`config.mk`:
```
export PLATFORM = asap7
export DESIGN_NAME = line_release_buffer
export DESIGN_NICKNAME = d
export VERILOG_FILES = /design/src/rtl/line_pkg.sv /design/src/rtl/sfifo.sv /design/src/rtl/line_release_buffer.sv
export SDC_FILE = /design/constraint.sdc
export NUM_CORES = 2
export LEC_CHECK = 0
export BUFFER_PORTS_ARGS = -buffer_cell BUFx2_ASAP7_75t_R
export CELL_PAD_IN_SITES_DETAIL_PLACEMENT = 1
export CELL_PAD_IN_SITES_GLOBAL_PLACEMENT = 1
export CORE_MARGIN = 1.5
export CORE_UTILIZATION = 51
export CORNER = WC
export DETAILED_ROUTE_END_ITERATION = 8
export PLACE_DENSITY = 0.86
export SETUP_SLACK_MARGIN = 5.0
export SYNTH_ARGS = -nofsm -noshare
export SYNTH_HDL_FRONTEND = slang
export SYNTH_SLANG_ARGS = --single-unit
```
`constraint.sdc`:
```
# times in ps, capacitances in fF
create_clock -name i_clk -period 1280 [get_ports i_clk]
set_input_delay 256 -clock i_clk [delete_from_list [all_inputs] [get_ports i_clk]]
set_output_delay 256 -clock i_clk [all_outputs]
set_load 1 [all_outputs]
```
`src/rtl/line_pkg.sv`:
```
// Shared character constants and helpers for the line release buffer.
package line_pkg;

  localparam logic [7:0] CHAR_LF = 8'h0a;
  localparam logic [7:0] CHAR_CR = 8'h0d;

  // A byte that closes the current line and releases it to the transmitter.
  function automatic logic is_terminator(input logic [7:0] b);
    return (b == CHAR_LF) || (b == CHAR_CR);
  endfunction

endpackage

```
`src/rtl/sfifo.sv`:
```
// Synchronous byte FIFO with an extra pointer bit for full/empty detection.
// The head word is presented combinationally so the transmitter sees it as
// soon as a line is released. A write that arrives while the FIFO is full
// is taken when the same cycle also pops the head.
module sfifo #(
  parameter int BW     = 8,
  parameter int LGFLEN = 8
) (
  input  logic              i_clk,
  input  logic              i_reset,
  input  logic              i_wr,
  input  logic [BW-1:0]     i_data,
  input  logic              i_rd,
  output logic [BW-1:0]     o_data,
  output logic [LGFLEN:0]   o_fill,
  output logic              o_full
);

  localparam logic [LGFLEN:0] FULL_LVL = (LGFLEN+1)'(1 << LGFLEN);

  logic [BW-1:0]   mem [1 << LGFLEN];
  logic [LGFLEN:0] wr_ptr;
  logic [LGFLEN:0] rd_ptr;
  logic            empty;
  logic            do_wr;
  logic            do_rd;

  assign o_fill = wr_ptr - rd_ptr;
  assign o_full = (o_fill == FULL_LVL);
  assign empty  = (o_fill == '0);
  assign do_rd  = i_rd && !empty;
  assign do_wr  = i_wr && (!o_full || do_rd);
  assign o_data = mem[rd_ptr[LGFLEN-1:0]];

  // Pointer advance; reset empties the FIFO without touching storage.
  always_ff @(posedge i_clk or posedge i_reset) begin
    if (i_reset) begin
      wr_ptr <= '0;
      rd_ptr <= '0;
    end else begin
      if (do_wr) wr_ptr <= wr_ptr + 1'b1;
      if (do_rd) rd_ptr <= rd_ptr + 1'b1;
    end
  end

  // Storage write; contents are don't-care until a pointer covers them.
  always_ff @(posedge i_clk) begin
    if (do_wr) mem[wr_ptr[LGFLEN-1:0]] <= i_data;
  end

endmodule

```
`src/rtl/line_release_buffer.sv`:
```
// Line release buffer between rxuart and txuart. Received bytes are stored
// but held back from the transmitter until their line is released by a
// terminator, by reaching MAX_LINE bytes, or by an idle timeout.
// release_cnt counts stored bytes that belong to released lines; open_len
// counts bytes of the line still being collected. Their sum is the FIFO fill.
module line_release_buffer
  import line_pkg::*;
#(
  parameter int LGFLEN            = 8,
  parameter int MAX_LINE          = 80,
  parameter int TIMEOUT           = 0,
  parameter bit OPT_CRLF_COLLAPSE = 1'b1
) (
  input  logic              i_clk,
  input  logic              i_reset,
  input  logic              i_rx_stb,
  input  logic [7:0]        i_rx_data,
  output logic              o_tx_stb,
  output logic [7:0]        o_tx_data,
  input  logic              i_tx_busy,
  output logic [LGFLEN:0]   o_fill,
  output logic [LGFLEN:0]   o_open_len,
  output logic              o_overflow
);

  localparam int              TW        = (TIMEOUT > 1) ? $clog2(TIMEOUT) : 1;
  localparam logic [TW-1:0]   IDLE_LOAD = (TIMEOUT > 0) ? TW'(TIMEOUT - 1) : '0;
  localparam logic [LGFLEN:0] MAX_LEN   = (LGFLEN+1)'(MAX_LINE);

  logic [LGFLEN:0] fill;
  logic [LGFLEN:0] release_cnt;
  logic [LGFLEN:0] release_nxt;
  logic [LGFLEN:0] open_len;
  logic [LGFLEN:0] open_nxt;
  logic [TW-1:0]   idle_cnt;
  logic            full;
  logic            last_was_cr;
  logic            drop_lf;
  logic            rx_take;
  logic            wr_en;
  logic            rd_en;
  logic            tmo_hit;
  logic            force_rel;

  assign rd_en     = o_tx_stb && !i_tx_busy;
  assign drop_lf   = OPT_CRLF_COLLAPSE && last_was_cr && (i_rx_data == CHAR_LF);
  assign rx_take   = i_rx_stb && !drop_lf;
  assign wr_en     = rx_take && (!full || rd_en);
  assign tmo_hit   = (TIMEOUT > 0) && !i_rx_stb && (open_len != '0) && (idle_cnt == '0);
  // Safety net: a full FIFO holding only an open line would never drain.
  assign force_rel = full && (open_len == fill) && (open_len != '0);

  assign o_fill     = fill;
  assign o_open_len = open_len;

  sfifo #(
    .BW     (8),
    .LGFLEN (LGFLEN)
  ) u_fifo (
    .i_clk   (i_clk),
    .i_reset (i_reset),
    .i_wr    (wr_en),
    .i_data  (i_rx_data),
    .i_rd    (rd_en),
    .o_data  (o_tx_data),
    .o_fill  (fill),
    .o_full  (full)
  );

  // Next-state of the line counters: release on write/timeout, minus a pop.
  always_comb begin
    release_nxt = release_cnt;
    open_nxt    = open_len;
    if (wr_en) begin
      if (is_terminator(i_rx_data) || ((open_len + 1'b1) == MAX_LEN)) begin
        release_nxt = release_cnt + open_len + 1'b1;
        open_nxt    = '0;
      end else begin
        open_nxt = open_len + 1'b1;
      end
    end else if (tmo_hit || force_rel) begin
      release_nxt = release_cnt + open_len;
      open_nxt    = '0;
    end
    if (rd_en) release_nxt = release_nxt - 1'b1;
  end

  // Registered counters, tx strobe, overflow pulse, CR tracking, idle timer.
  always_ff @(posedge i_clk or posedge i_reset) begin
    if (i_reset) begin
      release_cnt <= '0;
      open_len    <= '0;
      o_tx_stb    <= 1'b0;
      o_overflow  <= 1'b0;
      last_was_cr <= 1'b0;
      idle_cnt    <= '0;
    end else begin
      release_cnt <= release_nxt;
      open_len    <= open_nxt;
      o_tx_stb    <= (release_nxt != '0);
      o_overflow  <= rx_take && full && !rd_en;
      if (i_rx_stb) begin
        last_was_cr <= (i_rx_data == CHAR_CR);
        idle_cnt    <= IDLE_LOAD;
      end else if ((open_len != '0) && (idle_cnt != '0)) begin
        idle_cnt <= idle_cnt - 1'b1;
      end
    end
  end

endmodule

```
=== Yosys cells after proc, flatten, opt, wreduce, memory -nomap -nowiden ===
Memories as Yosys holds them, arrays and structs flattened.
Index checks and enable logic that the tools add are counted.

* Register bits after elaboration: 39
* RAM bits: 2,048
* Bits of input ports: 12
* Output and inout port bits: 28
* Logic and storage cells: 52
* Memories: 1

{| class="wikitable"
|+ Memories
! name !! words !! bits a word !! read ports !! clocked after Yosys merged registers in !! wr ports !! line !! RTL
|-
| u_fifo.mem || 256 || 8 || 1 || 0 || 1 || sfifo.sv:21 || <nowiki>logic [BW-1:0] mem [1 << LGFLEN];</nowiki>
|}

* $add $sub $neg: 7
* Eq/ne operators: 5
* Muxes and demuxes: 9
* Reduce and logical (&&, ||, !) cells: 23

{| class="wikitable"
|+ Operators by type and width
! cell !! number
|-
| $mux 9 || 7
|-
| $add 9x1->9 const B || 4
|-
| $reduce_bool 9->1 || 2
|-
| $eq 8x4->1 const B || 2
|-
| $logic_and 1x1->1 || 10
|-
| $add 9x9->9 || 1
|-
| $eq 9x7->1 const B || 1
|-
| $eq 9x9->1 || 1
|-
| $eq 9x9->1 const B || 1
|-
| $logic_not 9->1 || 1
|-
| $sub 9x1->9 const B || 1
|-
| $sub 9x9->9 || 1
|-
| $logic_not 1->1 || 5
|-
| $logic_or 1x1->1 || 4
|-
| $mux 1 || 2
|-
| $reduce_bool 2->1 || 1
|}

=== Logic depth before layout (Yosys ltp) ===
* Word-level depth: 9
* Depth in mapped cells: 24
* Mapped depth without buffers: 18

=== Cells and area by module ===
Synthesis repeated with hierarchy kept, for this count alone.

* Cell total of the unflattened synthesis: 12,591
* Area, all modules: 1,542.214 um^2

{| class="wikitable"
|+ By module, submodules not included
! module !! instances !! cells each !! area each (um^2) !! sequential area each (um^2)
|-
| sfifo || 1 || 12,326 || 1,507.718 || 604.020
|-
| line_release_buffer || 1 || 265 || 34.496 || 7.961
|}

=== Worst setup path after synthesis ===
OpenSTA, ideal clock, no wires.

* Path type: register -> register
* Start point: register u_fifo.rd_ptr[0]
* End point: memory u_fifo.mem[33][5]
* Library setup time: 28.2 ps
* Arrival: 1,091.0 ps
* Data required time: 1,251.8 ps
* Slack: 160.7 ps
* Stages on the path, launching flop included: 24
* Buffers on the path: 9
* Period minus slack after synthesis: 1,119.3 ps
* Path through: DFFASRHQNx1 INVx1 BUFx2 BUFx2 BUFx2 BUFx2 BUFx2 NAND2x1 FAx1 XNOR2x1 XNOR2x1 OR4x1 AO21x1 AO211x2 OR5x1 BUFx3 OA21x2 BUFx6f AND5x2 BUFx12f AND2x4 BUFx6f NOR2x1 AO21x2

* Word-level cells in the longest chain between the ends: 8
* Elaborated cells on any way between the ends: 12
* Those cells by class: add/sub (1); eq/ne (1); mux (2); reduce/logical (8)

{| class="wikitable"
|+ Ends and longest elaborated chain
! what !! line !! RTL
|-
| start, declared || sfifo.sv:23 || <nowiki>logic [LGFLEN:0] rd_ptr;</nowiki>
|-
| start signal, assigned || sfifo.sv:42 || <nowiki>if (do_rd) rd_ptr <= rd_ptr + 1'b1;</nowiki>
|-
| $sub 9x9->9 * || sfifo.sv:28 || <nowiki>assign o_fill = wr_ptr - rd_ptr;</nowiki>
|-
| via o_fill[2] || line_release_buffer.sv:21 || <nowiki>output logic [LGFLEN:0] o_fill,</nowiki>
|-
| $eq 9x9->1 / $logic_not 9->1 (equally long branches) || sfifo.sv:29, sfifo.sv:30 ||
|-
| $logic_not 1->1 (on tied branches) || sfifo.sv:32, line_release_buffer.sv:48, sfifo.sv:31 ||
|-
| $logic_or 1x1->1 / $logic_and 1x1->1 (equally long branches) || line_release_buffer.sv:48, sfifo.sv:31 ||
|-
| $logic_and 1x1->1 / $logic_or 1x1->1 (equally long branches) || line_release_buffer.sv:48, sfifo.sv:32 ||
|-
| $logic_and 1x1->1 * || sfifo.sv:32 || <nowiki>assign do_wr = i_wr && (!o_full || do_rd);</nowiki>
|-
| $mux 1 * || sfifo.sv:48 || <nowiki>if (do_wr) mem[wr_ptr[LGFLEN-1:0]] <= i_data;</nowiki>
|-
| $mux 1 (not written as such) * || sfifo.sv:48 ||
|-
| end, declared || sfifo.sv:21 ||
|}

The timed path passes the listed nets; every way through them passes the cells marked *.

=== Final worst setup path ===
* Start point: register u_fifo.rd_ptr[0]
* End point: output port o_tx_data[5]

* Word-level cells in the longest chain between the ends: 1

{| class="wikitable"
|+ Ends and longest elaborated chain
! what !! line !! RTL
|-
| $mem_v2 256x8 || n/a ||
|-
| end, declared || line_release_buffer.sv:19 || <nowiki>output logic [7:0] o_tx_data,</nowiki>
|}

Every way passes these cells.

==> results by group <==
Worst hold path
  – HP Class: reg -> reg

Power
  – Power per cell area: 5020 nW/um^2
  – Leakage power figure: 18800 nW
  – Switching power: 2.46 mW
  – Sw Share: 33.1%
  – Clock power frac: 19.0%
  – Reg power frac: 38.4%
  – Worst VDD drop: 2.93 mV
  – P_int: 4.95 mW
  – Total power: 7.44 mW
  – Comb power frac: 42.5%

Route
  – Post-DR wirelength/cell: 3.25 um
  – M2 Wirelength: 13400 um
  – Total Wirelength: 37900 um
  – DR iter-0 viols: 2380
  – DR pass1 iterations: 5
  – DR WL M4: 4630 um
  – Routed wl M3: 19100 um
  – DR vias: 103k
  – DRC Markers: 0
  – ANT nets after route: 0
  – Via-to-Cell Ratio: 8.80

STA
  – Fin. Hold Viols: 0
  – Slew @ Worst Pin: 324 ps
  – Fin crit period: 1297 ps
  – Setup Viol. Count Final: 1
  – Slew HR: -1.39%
  – Crit share post-route: 101%
  – FMAX: 771 MHz
  – Post-route setup slack: -17.1 ps
  – Slew Limit Fails: 13
  – RSZ-0062 raised after global routing: true
  – Minimum hold slack: 76.0 ps
  – Skew final: 19.9 ps

CTS
  – Buffer levels on the longest clock path: 3
  – Clock root cell: BUFx16f
  – Clk slew on worst S/H paths: 23 ps
  – Post-CTS Hold Buffers: 0
  – TritonCTS sink count: 2087
  – TritonCTS Buffers: 114
  – Latest clock arrival within the worst-skew pair: 153 ps
  – TritonCTS clock tree: done
  – H-tree depth: 3

Placement
  – IO buf count: 39
  – Placed cell count: 11.4k
  – DPL Wire Length: 23300 um
  – GP Congestion: 0.589

Floorplanning
  – Die width: 56.4 um
  – IO Pins: 40
  – Chip Height: 56.4 um
  – Starting density of the core: 51.3%
  – Rows: 197
  – Core footprint: 2840 um^2
  – DIE AREA: 3180 um^2

Worst setup path
  – Required time worst endpoint: 1024 ps
  – Worst Path Max Fanout: 80
  – CP Capture Type: primary output
  – CP Data Arrival Time: 1041 ps
  – Critical path class: reg -> out
  – Startpoint types: flop

Final layout
  – Area of the multi-input gates: 736 um^2
  – Final nets: 11.0k
  – Most common cell after layout, fill and taps aside: AO21x1
  – Sequential cell area: 612 um^2
  – Non-Filler Instances: 11.7k
  – P&R area growth vs syn: 1.95%
  – Most frequent cells in the layout: AO21x1 (2868), DFFHQNx1 (2048), NOR2x1 (1478), NAND2x1 (741), AND2x2 (687)
  – Fillers: 18.5k
  – # diodes: 0
  – Layout cell share with drive strength beyond 1: 21.5%

GRT
  – Most Crowded Layer GR: M2
  – Vias in the first global route: 94.5k
  – Largest net degree at the start of global routing: 119
  – First-pass GRT wire length: 55700 um
  – Grt M2 use: 32.4%
  – Grt ovf: 0
  – Global Route Usage Sum: 13.8%
  – M4 usage: 2.80%
  – M3 Use GR: 29.6%

Synth
  – Synthesized area: 1450 um^2
  – Mapped Cells: 11.6k
  – Yosys warning total: 1
  – Avg Inst Size Synth: 0.125 um^2
  – Synth cell types: 49
  – Post-synth ARST share: 1.87%
  – Yosys reg bits: 2087
  – Main synth FF type: DFFHQNx1
  – Register area share after synthesis: 42.1%

Run status
  – Failing checks: slew limit, setup timing
  – Status: complete, but fails checks

Job
  – Max Cap Viol: 0
==> power groups by stage <==
| stage | Combinational [mW] | Sequential, mW | Clock, mW |
|---|---|---|---|
| global placement | 3.06 | 2.90 | 0 |
| CTS | 3.12 | 2.86 | 1.41 |
| global route | 3.27 | 2.89 | 1.46 |
| floorplan | 2.66 | 2.85 | 0 |
| finish | 3.16 | 2.86 | 1.42 |
| detailed placement | 3.10 | 2.91 | 0 |
==> final cells by class <==
type	count	area share, %
multi-input cells	7923	49.7
flip-flops and latches	2087	41.3
clock buffers	186	4.23
inverters	581	1.74
repair buffers	226	1.59
well taps	593	1.17
clock inverters	28	0.223
tie cells	39	0.115
==> cells in the mapped netlist, types with 3 or more instances <==
library cell / n / area, um^2
AND2x2: 687 / 60.1
AND2x4: 106 / 15.5
AND3x1: 471 / 41.2
AND4x1: 14 / 1.43
AO21x1: 2868 / 251
AO21x2: 20 / 2.04
AO221x1: 3 / 0.437
AO32x1: 5 / 0.583
AO33x2: 17 / 2.48
AOI211x1: 14 / 2.45
AOI21x1: 46 / 5.37
BUFx2: 857 / 62.5
BUFx3: 143 / 12.5
BUFx4f: 17 / 1.98
BUFx6f: 21 / 3.06
DFFASRHQNx1: 39 / 14.8
DFFHQNx1: 2048 / 597
FAx1: 7 / 1.43
INVx1: 577 / 25.2
INVx2: 3 / 0.175
MAJx2: 6 / 0.787
NAND2x1: 741 / 64.8
NAND2x2: 20 / 2.92
NAND3x1: 10 / 1.60
NOR2x1: 1478 / 129
OA211x2: 598 / 69.8
OA21x2: 327 / 33.4
OA33x2: 6 / 0.875
OAI21x1: 64 / 7.46
OR2x2: 84 / 7.35
OR3x1: 251 / 22.0
OR4x1: 12 / 1.22
XNOR2x1: 4 / 0.700
XNOR2x2: 39 / 6.25
XOR2x2: 10 / 1.60
==> kinds of logic (layout without fill, tap and decap cells) <==
kind of cell / count (synthesis) / count (layout) / synth area share (%)
other: 1 / 39 / 0.00301
xor gates and xnor gates: 53 / 53 / 0.588
AOI/OAI and AO/OA: 3976 / 3976 / 25.9
and+or+nand+nor: 3881 / 3881 / 24.0
buffers and inverters: 1621 / 1021 / 7.29
adders and majority gates: 13 / 13 / 0.152
DFF: 2087 / 2087 / 42.1
==> stage by stage <==
step	utilization, %	cell area [um^2]	setup slack, ps	setup TNS (ps)
5_1_grt	52.2	1480	-13.3	-18.7
3_5_place_dp	49.9	1420	95.9	0
6_report	52.2	1480	-17.1	-17.1
3_3_place_gp	49.9	1420	111	0
4_1_cts	52.2	1480	9.50	0
2_1_floorplan	-	1460	161	0
==> sequential cells by signal (all words and copies together) (netlist names) <==
signal         cells
u_fifo.rd_ptr      9
o_overflow         1
o_tx_stb           1
u_fifo.mem      2048
u_fifo.wr_ptr      9
release_cnt        9
last_was_cr        1
o_open_len         9
==> critical path: stages (launching register included) <==
cell	delay [ps]
DFFASRHQNx1	114
BUFx6f	57
BUFx6f	64
BUFx12f	52
AND2x2	73
AO21x1	36
AO21x1	33
AO21x1	40
AND3x1	31
OR3x1	55
NAND2x1	50
OA211x2	54
OA21x2	34
AO21x1	48
BUFx2	44
==> worst paths after layout <==
| kind | from | to | slack (ps) | depth (start not counted) |
|---|---|---|---|---|
| setup reg to reg | u_fifo.wr_ptr[4]$_DFFE_PP0P_ | u_fifo.mem[217][0]$_DFFE_PP_ | 31 | 13 |
| hold reg to reg | u_fifo.mem[169][5]$_DFFE_PP_ | u_fifo.mem[169][5]$_DFFE_PP_ | 76 | 1 |
| hold / removal | u_fifo.mem[169][5]$_DFFE_PP_ | u_fifo.mem[169][5]$_DFFE_PP_ | 76 | 1 |
| max in group asynchronous | i_reset | u_fifo.rd_ptr[8]$_DFFE_PP0P_ | 983 | 3 |
| setup / recovery | u_fifo.rd_ptr[0]$_DFFE_PP0P_ | o_tx_data[5] | -17 | 14 |
| min in group asynchronous | i_reset | release_cnt[4]$_DFF_PP0_ | 118 | 2 |
==> layer usage <==
metal	share of wire [%]	vias up
M5	2.0	10
M7	0.032	-
M1	-	37500
M3	50	6748
M4	12	456
M6	0.047	2
M2	35	58000
==> repair_timing <==
action | 4_1_cts | 5_1_grt
resized for setup | 3 | 13
setup endpoints to repair | 7 | 8
setup buffers | 2 | 0
(Power assumes the default switching activity.)
